[src/rtl/bcd_timer_pkg.sv]
// timer_pkg: shared FSM state type, BCD digit width and digit limits for bcd_timer.
package timer_pkg;
    localparam int DIGIT_W = 4;
    typedef logic [DIGIT_W-1:0] digit_t;
    localparam digit_t LIM_NINE = 4'd9;
    localparam digit_t LIM_FIVE = 4'd5;
    typedef enum logic [1:0] {IDLE, RUN, PAUSE} state_t;
endpackage

[src/rtl/bcd_timer_digit.sv]
// bcd_digit: one mod-(LIMIT+1) BCD digit with increment in and carry out.
module bcd_digit
    import timer_pkg::*;
#(
    parameter digit_t LIMIT = LIM_NINE
) (
    input  logic   clk,
    input  logic   rst,
    input  logic   clr,
    input  logic   inc,
    output digit_t value,
    output logic   carry
);
    // >= rather than == so an out-of-range value still folds back to zero
    assign carry = inc && (value >= LIMIT);
    always_ff @(posedge clk) begin
        if (rst || clr) value <= '0;
        else if (inc) value <= (value >= LIMIT) ? '0 : value + 1'b1;
    end
endmodule

[src/rtl/bcd_timer.sv]
// bcd_timer: MM:SS stopwatch counting rising edges of a divided tick input.
// Optional lap hold of the displayed digits is built with BCD_TIMER_LAP_HOLD_EN.
module bcd_timer
    import timer_pkg::*;
#(
    parameter int TICKS_PER_SEC = 6
) (
    input  logic               I_CLK,
    input  logic               rst,
    input  logic               I_TICK,
    input  logic               I_START,
    input  logic               I_STOP,
    input  logic               I_CLR,
    input  logic               I_LAP,
    output logic [DIGIT_W-1:0] O_SEC_ONES,
    output logic [DIGIT_W-1:0] O_SEC_TENS,
    output logic [DIGIT_W-1:0] O_MIN_ONES,
    output logic [DIGIT_W-1:0] O_MIN_TENS,
    output logic               O_RUN,
    output logic               O_WRAP
);
    localparam logic [7:0] PS_LAST = 8'(TICKS_PER_SEC - 1);
    state_t state, state_next;
    logic tick_d, tick_edge, count_tick, sec_inc;
    logic [7:0] presc;
    logic [3:0] carry;
    digit_t sec_ones, sec_tens, min_ones, min_tens;
    logic [4*DIGIT_W-1:0] live, shown;
    assign tick_edge = I_TICK & ~tick_d;
    always_ff @(posedge I_CLK) begin
        if (rst) begin
            state  <= IDLE;
            tick_d <= 1'b0;
        end else begin
            state  <= state_next;
            tick_d <= I_TICK;
        end
    end
    // clear dominates stop, stop dominates start; stop outside RUN changes nothing
    always_comb begin
        state_next = I_CLR ? IDLE :
                     I_STOP ? ((state == RUN) ? PAUSE : state) :
                     I_START ? RUN : state;
    end
    assign count_tick = (state == RUN) && tick_edge && !I_CLR && !I_STOP;
    assign sec_inc    = count_tick && (presc >= PS_LAST);
    always_ff @(posedge I_CLK) begin
        if (rst || I_CLR || state == IDLE) presc <= '0;
        else if (count_tick) presc <= (presc >= PS_LAST) ? '0 : presc + 8'd1;
    end
    bcd_digit #(.LIMIT(LIM_NINE)) u_sec_ones (
        .clk(I_CLK), .rst(rst), .clr(I_CLR), .inc(sec_inc),
        .value(sec_ones), .carry(carry[0])
    );
    bcd_digit #(.LIMIT(LIM_FIVE)) u_sec_tens (
        .clk(I_CLK), .rst(rst), .clr(I_CLR), .inc(carry[0]),
        .value(sec_tens), .carry(carry[1])
    );
    bcd_digit #(.LIMIT(LIM_NINE)) u_min_ones (
        .clk(I_CLK), .rst(rst), .clr(I_CLR), .inc(carry[1]),
        .value(min_ones), .carry(carry[2])
    );
    bcd_digit #(.LIMIT(LIM_FIVE)) u_min_tens (
        .clk(I_CLK), .rst(rst), .clr(I_CLR), .inc(carry[2]),
        .value(min_tens), .carry(carry[3])
    );
    assign live = {min_tens, min_ones, sec_tens, sec_ones};
    always_ff @(posedge I_CLK) begin
        if (rst) O_WRAP <= 1'b0;
        else O_WRAP <= carry[3];
    end
`ifdef BCD_TIMER_LAP_HOLD_EN
    logic lap_d, lap_edge, hold;
    logic [4*DIGIT_W-1:0] held;
    assign lap_edge = I_LAP & ~lap_d;
    // the frozen copy is taken from the value on display when the lap edge arrives
    always_ff @(posedge I_CLK) begin
        if (rst) begin
            lap_d <= 1'b0;
            hold  <= 1'b0;
            held  <= '0;
        end else begin
            lap_d <= I_LAP;
            if (I_CLR) hold <= 1'b0;
            else if (lap_edge) hold <= !hold && (state == RUN);
            if (lap_edge && !hold) held <= live;
        end
    end
    assign shown = hold ? held : live;
`else
    logic lap_unused;
    assign lap_unused = I_LAP;
    assign shown      = live;
`endif
    assign O_SEC_ONES = shown[DIGIT_W-1:0];
    assign O_SEC_TENS = shown[2*DIGIT_W-1:DIGIT_W];
    assign O_MIN_ONES = shown[3*DIGIT_W-1:2*DIGIT_W];
    assign O_MIN_TENS = shown[4*DIGIT_W-1:3*DIGIT_W];
    assign O_RUN      = (state == RUN);
endmodule
[config.mk]
export PLATFORM = asap7
export DESIGN_NAME = bcd_timer
export DESIGN_NICKNAME = d
export VERILOG_FILES = /design/src/rtl/bcd_timer_pkg.sv /design/src/rtl/bcd_timer_digit.sv /design/src/rtl/bcd_timer.sv
export SDC_FILE = /design/constraint.sdc
export NUM_CORES = 1
export LEC_CHECK = 0
export BUFFER_PORTS_ARGS = -buffer_cell BUFx4_ASAP7_75t_R
export CAP_MARGIN = 20
export CORE_MARGIN = 1.5
export CORE_UTILIZATION = 30
export CORNER = TC
export DETAILED_ROUTE_END_ITERATION = 8
export PLACE_DENSITY = 0.52
export SLEW_MARGIN = 20
export SYNTH_ARGS = -nofsm -noshare
export SYNTH_HDL_FRONTEND = slang
export SYNTH_HIERARCHICAL = 1
export SYNTH_MINIMUM_KEEP_SIZE = 0
export SYNTH_SLANG_ARGS = --single-unit
[constraint.sdc]
# times in ps, capacitances in fF
create_clock -name I_CLK -period 510 [get_ports I_CLK]
set_clock_uncertainty 20 [all_clocks]
set_input_delay 25.5 -clock I_CLK [delete_from_list [all_inputs] [get_ports I_CLK]]
set_output_delay 25.5 -clock I_CLK [all_outputs]
set_load 10 [all_outputs]
==> results of run 1 <==
[synth_stat cells, drive strengths merged]
cell    instances
BUF             7
NOR2           14
OA21           21
AOI211          2
AND3           12
TIELO           2
NOR3            2
INV            24
AND2            4
AND4           10
DFFHQN         21
AO21            5
NAND3           1
OA31            3
OAI21           2
AOI21           6
AND5            1
OA211           2
OR2             1
NAND2           3
[final cells by class]
cell class                 count  area [um^2]
clock buffer                   4        0.423
fill                         287         36.3
inverter                      24         1.15
multi-input combinational     89         9.87
sequential                    21         6.12
tap                           56         1.63
tie                            2       0.0875
timing repair buffer          30         2.80
[per-layer routing]
layer | track usage | vias to the layer above
M7 | 0 | -
M6 | 0 | 0
M5 | 0.0125 | 0
M4 | 0.0153 | 15
M3 | 0.0634 | 41
M2 | 0.0748 | 652
M1 | - | 531
[flip-flops by register name (all words and copies together), names as in the netlist]
| name | cells |
|---|---|
| u_sec_ones/value | 4 |
| O_WRAP | 1 |
| presc | 3 |
| u_min_tens/value | 3 |
| u_min_ones/value | 4 |
| state | 2 |
| tick_d | 1 |
| u_sec_tens/value | 3 |
[cell families after synthesis]
family                 count (synthesis)  synth area share
AOI/OAI and AO/OA                     41             0.262
other                                  2           0.00483
buffers and inverters                 31             0.112
and+or+nand+nor                       48             0.283
DFF                                   21             0.338
[power by group through the flow]
stage	logic [uW]	registers (uW)	clock network (uW)
detailed placement	6.05	50.9	0
global placement	5.99	50.9	0
floorplan	4.38	50.9	0
finish	7.00	48.6	29.5
global route	7.36	48.6	31.7
CTS	7.05	48.6	30.3
[per-stage QoR]
stage               power, uW   util
floorplan                55.2      -
global placement         56.9  0.360
detailed placement       56.9  0.360
CTS                      86.0  0.378
global route             87.6  0.378
finish                   85.2  0.378
[tightest hold or removal path: stages]
cell	delay, ps
BUFx2	13
BUFx4	26
NOR2x1	14
OA21x2	18
[path summary, 6_finish.rpt]
kind / start / endpoint / slack (ps) / cells past startpoint
worst min-delay path: I_CLR / u_min_tens/value[2]$_SDFFE_PP0P_ / 8 / 4
worst max-delay path: state[0]$_SDFFE_PP0P_ / u_min_tens/value[1]$_SDFFE_PP0P_ / 59 / 12
worst min register to register: u_sec_tens/value[2]$_SDFFE_PP0P_ / u_sec_tens/value[2]$_SDFFE_PP0P_ / 62 / 2
worst max register to register: state[0]$_SDFFE_PP0P_ / u_min_tens/value[1]$_SDFFE_PP0P_ / 59 / 12
==> impl_metrics.json, run 1 <==
{
  "status": "completed",
  "post_cts.repair.setup_buffers": 0,
  "routed_wirelength_um": 311,
  "final.period_utilization": 0.885,
  "first_iter_violations": 30,
  "n_antenna_cell": 0,
  "area_delta_synth_final_pct": 22.0,
  "p_sw_frac": 0.228,
  "io_pins": 25,
  "synth.distinct_cells": 24,
  "grt.overflow.total": 0,
  "layout_setup_ws_ps": 58.6,
  "drc": 0,
  "portBuffers": 21,
  "worstSetupEndpointType": "register",
  "numClockSinks": 21,
  "p_switching_uw": 19.4,
  "finalSetupViolations": 0,
  "yosys_warnings": 36,
  "synthTopCellsByArea": "DFFHQNx1 34%, OA21x2 12%, NOR2x1 6.8%",
  "fin_cells": 226,
  "routedWlPerCell_um": 1.38,
  "dp_cells": 213,
  "maxCapViolCount": 0,
  "final.setup.tns_ps": 0,
  "path_buf_inv": 3,
  "dr_total_vias": 1239,
  "dp_hpwl_um": 243,
  "finalHoldViolCount": 0,
  "critical_path.max_stage_delay_ps": 73,
  "whs_ps": 7.55,
  "grt_pass1_vias": 1221,
  "holdCritPathClass": "in -> reg",
  "postLayoutCellArea_um2": 22.1,
  "wl_m4_um": 22,
  "nNetsFinal": 178,
  "critPathLaunchType": "register",
  "viasPerCell": 5.48,
  "crit_chain": "INVx1, AND2x2, NAND3x1, NOR2x1, INVx1, NOR3x2, AND3x1, INVx1, NOR3x2, NOR2x1, OA21x2, OA21x2",
  "period_minus_slack_ps": 451,
  "drv_slew": 0,
  "syn_inst": 143,
  "drtAntennaViolNets": 0,
  "cpLargestDelayFamily": "simple AND/OR/NAND/NOR gates",
  "mostFrequentLayoutCells": "21 x DFFHQNx1, 21 x OA21x2, 21 x BUFx4, 17 x INVx1, 14 x NOR2x1",
  "htree_levels": 1,
  "cts_tree": "built",
  "drive_above_1_share": 0.459,
  "insertion_delay_ps": 48,
  "initial_core_util": 0.310,
  "p_seq_frac": 0.571,
  "cellPowerDensity_nw_per_um2": 3860,
  "cts_resized": 0,
  "p_int_uw": 65.7,
  "grt_max_degree": 13,
  "place_congestion": 0.493,
  "synth_area_leader_cell": "DFFHQNx1",
  "dieArea_um2": 116,
  "m3WireLength_um": 144,
  "relSlewSlack": 0.769,
  "synth_seq_area_share": 0.338,
  "clock_power_share": 0.347,
  "clockBufferDepth": 2,
  "root_buffer": "BUFx2",
  "tightestPinTransition_ps": 73.9,
  "power_frac_comb": 0.082,
  "cts_hold_buf": 9,
  "syn-cell-area_um2": 18.1,
  "synth_fp_nets": 150,
  "top_layer": "M5",
  "synth.avg_cell_area_um2": 0.127,
  "rows": 28,
  "power.leakage_uw": 0.0216,
  "coreArea_um2": 58.4,
  "grt_pass1_wl_um": 513,
  "slowest_stage": "DFFHQNx1",
  "peakVddDrop_v": 0.00120,
  "crit_arrival_ps": 473,
  "cp_max_fo": 8,
  "wl_m2_um": 134,
  "dieHeight_um": 10.8,
  "cts_made_buffers": 3,
  "drtPass1Iterations": 2,
  "crit_type": "reg -> reg",
  "required_ps": 532,
  "clk_pin_slew_worst_paths_ps": 39,
  "max_freq_ghz": 2.22,
  "synth-seq-cells": 21,
  "dp_slack_ps": 59.6,
  "die_w_um": 10.8,
  "rsz0062_at_grt": "false",
  "path_common_cell": "INVx1",
  "place_area_um2": 21.0,
  "grtUsageTotal": 0.0339,
  "synth_top_area_frac": 0.338
}
No activity file was read; power rests on OpenSTA's default activity.
==> run 2: changes to the inputs <==
- GPL_TIMING_DRIVEN: not set -> 0
==> impl_metrics.json, run 2 (synthesized netlist as in run 1, its figures left out) <==
{
  "required_ps": 531,
  "insertion_delay_ps": 47,
  "use_m4": 0.0160,
  "place_area_um2": 21.9,
  "status": "completed",
  "crit_arrival_ps": 491,
  "busiest_layer": "M2",
  "postLayoutCellArea_um2": 22.8,
  "crit_type": "reg -> reg",
  "routed_wirelength_um": 322,
  "die_w_um": 10.8,
  "cp_max_fo": 7,
  "rows": 28,
  "dp_hpwl_um": 248,
  "crit_chain": "INVx1, AND2x2, BUFx6f, NAND3x1, NOR2x1, INVx1, NOR3x2, BUFx6f, AND3x1, INVx1, NOR3x2, BUFx6f, NOR2x1, OA21x2, OA21x2",
  "cts_tree": "built",
  "dr_total_vias": 1271,
  "first_iter_violations": 20,
  "grt_max_degree": 12,
  "worstSetupEndpointType": "register",
  "final.setup.tns_ps": 0,
  "root_buffer": "BUFx2",
  "drive_above_1_share": 0.477,
  "m2_usage": 0.0787,
  "holdCritPathClass": "in -> reg",
  "grt.overflow.total": 0,
  "critPathLaunchType": "register",
  "nNetsFinal": 184,
  "final.period_utilization": 0.922,
  "clockBufferDepth": 2,
  "routedWlPerCell_um": 1.39,
  "max_freq_ghz": 2.13,
  "drtPass1Iterations": 2,
  "portBuffers": 21,
  "mostFrequentLayoutCells": "21 x DFFHQNx1, 21 x OA21x2, 21 x BUFx4, 17 x INVx1",
  "viasPerCell": 5.48,
  "period_minus_slack_ps": 470,
  "grt_pass1_wl_um": 542,
  "slowest_stage": "DFFHQNx1",
  "dieArea_um2": 116,
  "n_antenna_cell": 0,
  "maxCapViolCount": 0,
  "relSlewSlack": 0.767,
  "grtUsageTotal": 0.0361,
  "htree_levels": 1,
  "finalHoldViolCount": 0,
  "io_pins": 25,
  "initial_core_util": 0.310,
  "area_delta_synth_final_pct": 25.7,
  "drv_slew": 0,
  "grt_pass1_vias": 1235,
  "tightestPinTransition_ps": 74.4,
  "cellPowerDensity_nw_per_um2": 3480,
  "power.leakage_uw": 0.0235,
  "finalSetupViolations": 0,
  "drc": 0,
  "rsz0062_at_grt": "false",
  "place_congestion": 0.489,
  "critical_path.max_stage_delay_ps": 73,
  "dieHeight_um": 10.8,
  "numClockSinks": 21,
  "largest_registers": "u_min_ones/value (4), u_sec_ones/value (4)",
  "peakVddDrop_v": 0.000795,
  "clk_pin_slew_worst_paths_ps": 37,
  "use_m3": 0.0680,
  "cts_made_buffers": 3,
  "drtAntennaViolNets": 0,
  "coreArea_um2": 58.4
}
[run 2: final cells by class]
cell class / instances / area (um^2)
well taps: 56 / 1.63
multi-input cells: 89 / 9.87
clock buffers: 4 / 0.292
fillers: 304 / 35.6
tie cells: 2 / 0.0875
inverters: 24 / 1.15
plain buffers: 7 / 0.875
flip-flops and latches: 21 / 6.12
repair buffers: 29 / 2.73
[run 2: worst max-delay path, delay by kind of cell (launching register included)]
kind                   cells  cell delay, ps
flip-flops                 1              73
AND/OR/NAND/NOR            7             155
AO/OA/AOI/OAI              2              46
buffers and inverters      6             163
[run 2: routing by layer]
layer,part of all wire,up-vias,wire (um)
M4,0.065,15,21
M1,-,543,-
M2,0.42,669,134
M5,0.043,0,14
M6,0,0,0
M7,0,-,0
M3,0.47,44,152
[run 2: power breakdown]
part | leakage, uW | switching (uW) | internal, uW
Sequential | 0.00460 | 0.176 | 48.5
Combinational | 0.0186 | 4.07 | 3.25
Clock | 0.000273 | 15.2 | 8.03
Total | 0.0235 | 19.4 | 59.7
[run 2: metrics by stage]
| stage | utilization | hold WS [ps] | power [uW] | instances | worst slack [ps] |
|---|---|---|---|---|---|
| 4_1_cts | 0.390 | 7.89 | 79.9 | 232 | 40.9 |
| 3_3_place_gp | 0.375 | 38.3 | 57.3 | 220 | 49.3 |
| 2_1_floorplan | - | 12.5 | 55.2 | 143 | 62.6 |
| 6_report | 0.390 | 10.0 | 79.2 | 232 | 39.7 |
| 3_5_place_dp | 0.375 | 38.4 | 57.4 | 220 | 42.1 |
| 5_1_grt | 0.390 | 10.0 | 81.3 | 232 | 21.3 |
[run 2: worst paths after layout]
kind                                                       start                               end  slack (ps)  depth (start not counted)
worst max-delay path                       state[0]$_SDFFE_PP0P_  u_min_tens/value[1]$_SDFFE_PP0P_          40                         15
worst min-delay path                                       I_CLR  u_min_tens/value[0]$_SDFFE_PP0P_          10                          4
worst max register to register             state[0]$_SDFFE_PP0P_  u_min_tens/value[1]$_SDFFE_PP0P_          40                         15
worst min register to register  u_sec_ones/value[0]$_SDFFE_PP0P_  u_sec_ones/value[0]$_SDFFE_PP0P_          54                          2
[run 2: timing repair]
action / CTS / global route
setup buffers: 0 / 0
resized for setup: 0 / 0
hold buffers: 8 / 0
hold endpoints to repair: 11 / 0
==> run 3: changes to the inputs <==
- PLACE_DENSITY: 0.52 -> 0.54
- clock period: 510 -> 378 ps (I/O delays scaled with it)
==> impl_metrics.json, run 3 (synthesized netlist as in run 1, its figures left out) <==
{
  "cts_tree": "built",
  "grtUsageTotal": 0.0359,
  "finish.utilization": 0.418,
  "area_delta_synth_final_pct": 34.9,
  "critPathLaunchType": "register",
  "tightestPinTransition_ps": 73.5,
  "dr_total_vias": 1326,
  "drv_slew": 0,
  "p_sw_frac": 0.246,
  "io_pins": 25,
  "n_antenna_cell": 0,
  "clockBufferDepth": 2,
  "worst_hold_startpoint": "rst",
  "use_m4": 0.0171,
  "grt_pass1_vias": 1288,
  "grt.overflow.total": 0,
  "grt_pass1_wl_um": 544,
  "coreArea_um2": 58.4,
  "p_seq_frac": 0.610,
  "p_int_uw": 81.0,
  "nNetsFinal": 199,
  "fill_cells": 298,
  "crit_type": "reg -> reg",
  "period_minus_slack_ps": 366,
  "drive_above_1_share": 0.545,
  "maxCapViolCount": 0,
  "rsz0062_at_grt": "false",
  "holdPathEnd": "O_WRAP$_SDFF_PP0_",
  "crit_chain": "INVx1, AND2x2, BUFx6f, NAND3x2, NOR2x2, INVx3, NOR3x2, BUFx6f, AND3x4, INVx4, NOR3x2, BUFx6f, NOR2x1, OA21x2, OA21x2",
  "viasPerCell": 5.37,
  "use_m3": 0.0710,
  "root_buffer": "BUFx2",
  "critical_path.max_stage_delay_ps": 62,
  "portBuffers": 21,
  "largest_registers": "u_min_ones/value (4), u_sec_ones/value (4)",
  "relSlewSlack": 0.770,
  "clock_power_share": 0.291,
  "numClockSinks": 21,
  "mostFrequentLayoutCells": "21 x DFFHQNx1, 21 x OA21x2, 21 x BUFx4, 16 x BUFx2, 15 x INVx1",
  "finalSetupViolations": 0,
  "crit_arrival_ps": 386,
  "place_congestion": 0.493,
  "drc": 0,
  "holdCritPathClass": "in -> reg",
  "htree_levels": 1,
  "insertion_delay_ps": 48,
  "first_iter_violations": 17,
  "r2r_start": "state[0]$_SDFFE_PP0P_",
  "clk_pin_slew_worst_paths_ps": 36,
  "r2r-end": "u_min_tens/value[1]$_SDFFE_PP0P_",
  "postLayoutCellArea_um2": 24.4,
  "drtPass1Iterations": 2,
  "max_freq_ghz": 2.74,
  "dieHeight_um": 10.8,
  "dp_hpwl_um": 253,
  "dieArea_um2": 116,
  "initial_core_util": 0.310,
  "slowest_stage": "DFFHQNx1",
  "grt_max_degree": 12,
  "cp_max_fo": 7,
  "dp_cells": 220,
  "status": "completed",
  "path_common_cell": "BUFx6f",
  "report.power.total_uw": 107,
  "power.leakage_uw": 0.0268,
  "routed_wirelength_um": 333,
  "fin_cells": 247,
  "required_ps": 398,
  "power_frac_comb": 0.099,
  "finalHoldViolCount": 0,
  "die_w_um": 10.8,
  "holdPathStages": 4,
  "cellPowerDensity_nw_per_um2": 4400,
  "place_area_um2": 22.1,
  "busiest_layer": "M2",
  "ff2ff_setup_slack_ps": 12,
  "ff2ff_path_depth": 15,
  "worstSetupEndpointType": "register",
  "m2_usage": 0.0769,
  "peakVddDrop_v": 0.00116,
  "final.period_utilization": 0.967,
  "p_switching_uw": 26.4,
  "drtAntennaViolNets": 0,
  "routedWlPerCell_um": 1.35,
  "rows": 28,
  "cts_made_buffers": 3
}
[run 3: critical path, delay by kind of cell (launching register included)]
kind	cells	cell delay [ps]
buf+inv	6	103
compound gates	2	46
flops	1	62
simple gates	7	125
[run 3: worst max path at each step]
| stage | start | endpoint | slack [ps] | depth (start not counted) |
|---|---|---|---|---|
| 2_1_floorplan | state[0]$_SDFFE_PP0P_ | u_min_tens/value[1]$_SDFFE_PP0P_ | -18 | 15 |
| 6_report | state[0]$_SDFFE_PP0P_ | u_min_tens/value[1]$_SDFFE_PP0P_ | 12 | 15 |
| 3_5_place_dp | state[0]$_SDFFE_PP0P_ | u_min_tens/value[1]$_SDFFE_PP0P_ | -28 | 15 |
| 3_3_place_gp | state[0]$_SDFFE_PP0P_ | u_min_tens/value[1]$_SDFFE_PP0P_ | -25 | 15 |
| 4_1_cts | state[0]$_SDFFE_PP0P_ | u_min_tens/value[1]$_SDFFE_PP0P_ | 3 | 15 |
| 5_1_grt | state[0]$_SDFFE_PP0P_ | u_min_tens/value[1]$_SDFFE_PP0P_ | 2 | 15 |
[run 3: power groups by stage]
stage	combinational (uW)	clock, uW	sequential (uW)
2_1_floorplan	6.01	0	68.6
3_3_place_gp	8.80	0	68.6
4_1_cts	10.7	32.1	65.5
5_1_grt	11.1	34.0	65.5
6_report	10.7	31.2	65.5
3_5_place_dp	8.86	0	68.6
[run 3: per-stage QoR]
step | setup WS (ps) | hold WS (ps) | setup TNS, ps
3_5_place_dp | -28.3 | 32.0 | -78.0
2_1_floorplan | -18.0 | 5.92 | -41.3
4_1_cts | 2.63 | 3.86 | 0
6_report | 12.5 | 4.32 | 0
3_3_place_gp | -25.4 | 32.2 | -72.9
5_1_grt | 1.60 | 3.97 | 0
[run 3: metal layers]
layer | vias to the layer above | routed length (um)
M1 | 572 | -
M2 | 700 | 140
M3 | 38 | 160
M4 | 16 | 21
M5 | 0 | 9
M6 | 0 | 0
M7 | - | 0
[run 3: final cells by class]
type	count	area, um^2	area share
multi-input combinational	89	10.2	0.417
buffer	7	0.875	0.0358
tap	56	1.63	0.0669
clock buffer	4	0.292	0.0119
inverter	24	1.22	0.0501
tie	2	0.0875	0.00358
timing repair buffer	44	4.01	0.164
sequential	21	6.12	0.251
[run 3: what timing repair did]
action	in CTS	in global routing
pin swaps	0	1
endpoints found under the hold margin	14	0
gates resized for setup	0	2
setup buffers	4	9
endpoints found under the setup margin	4	2
hold buffers	10	0
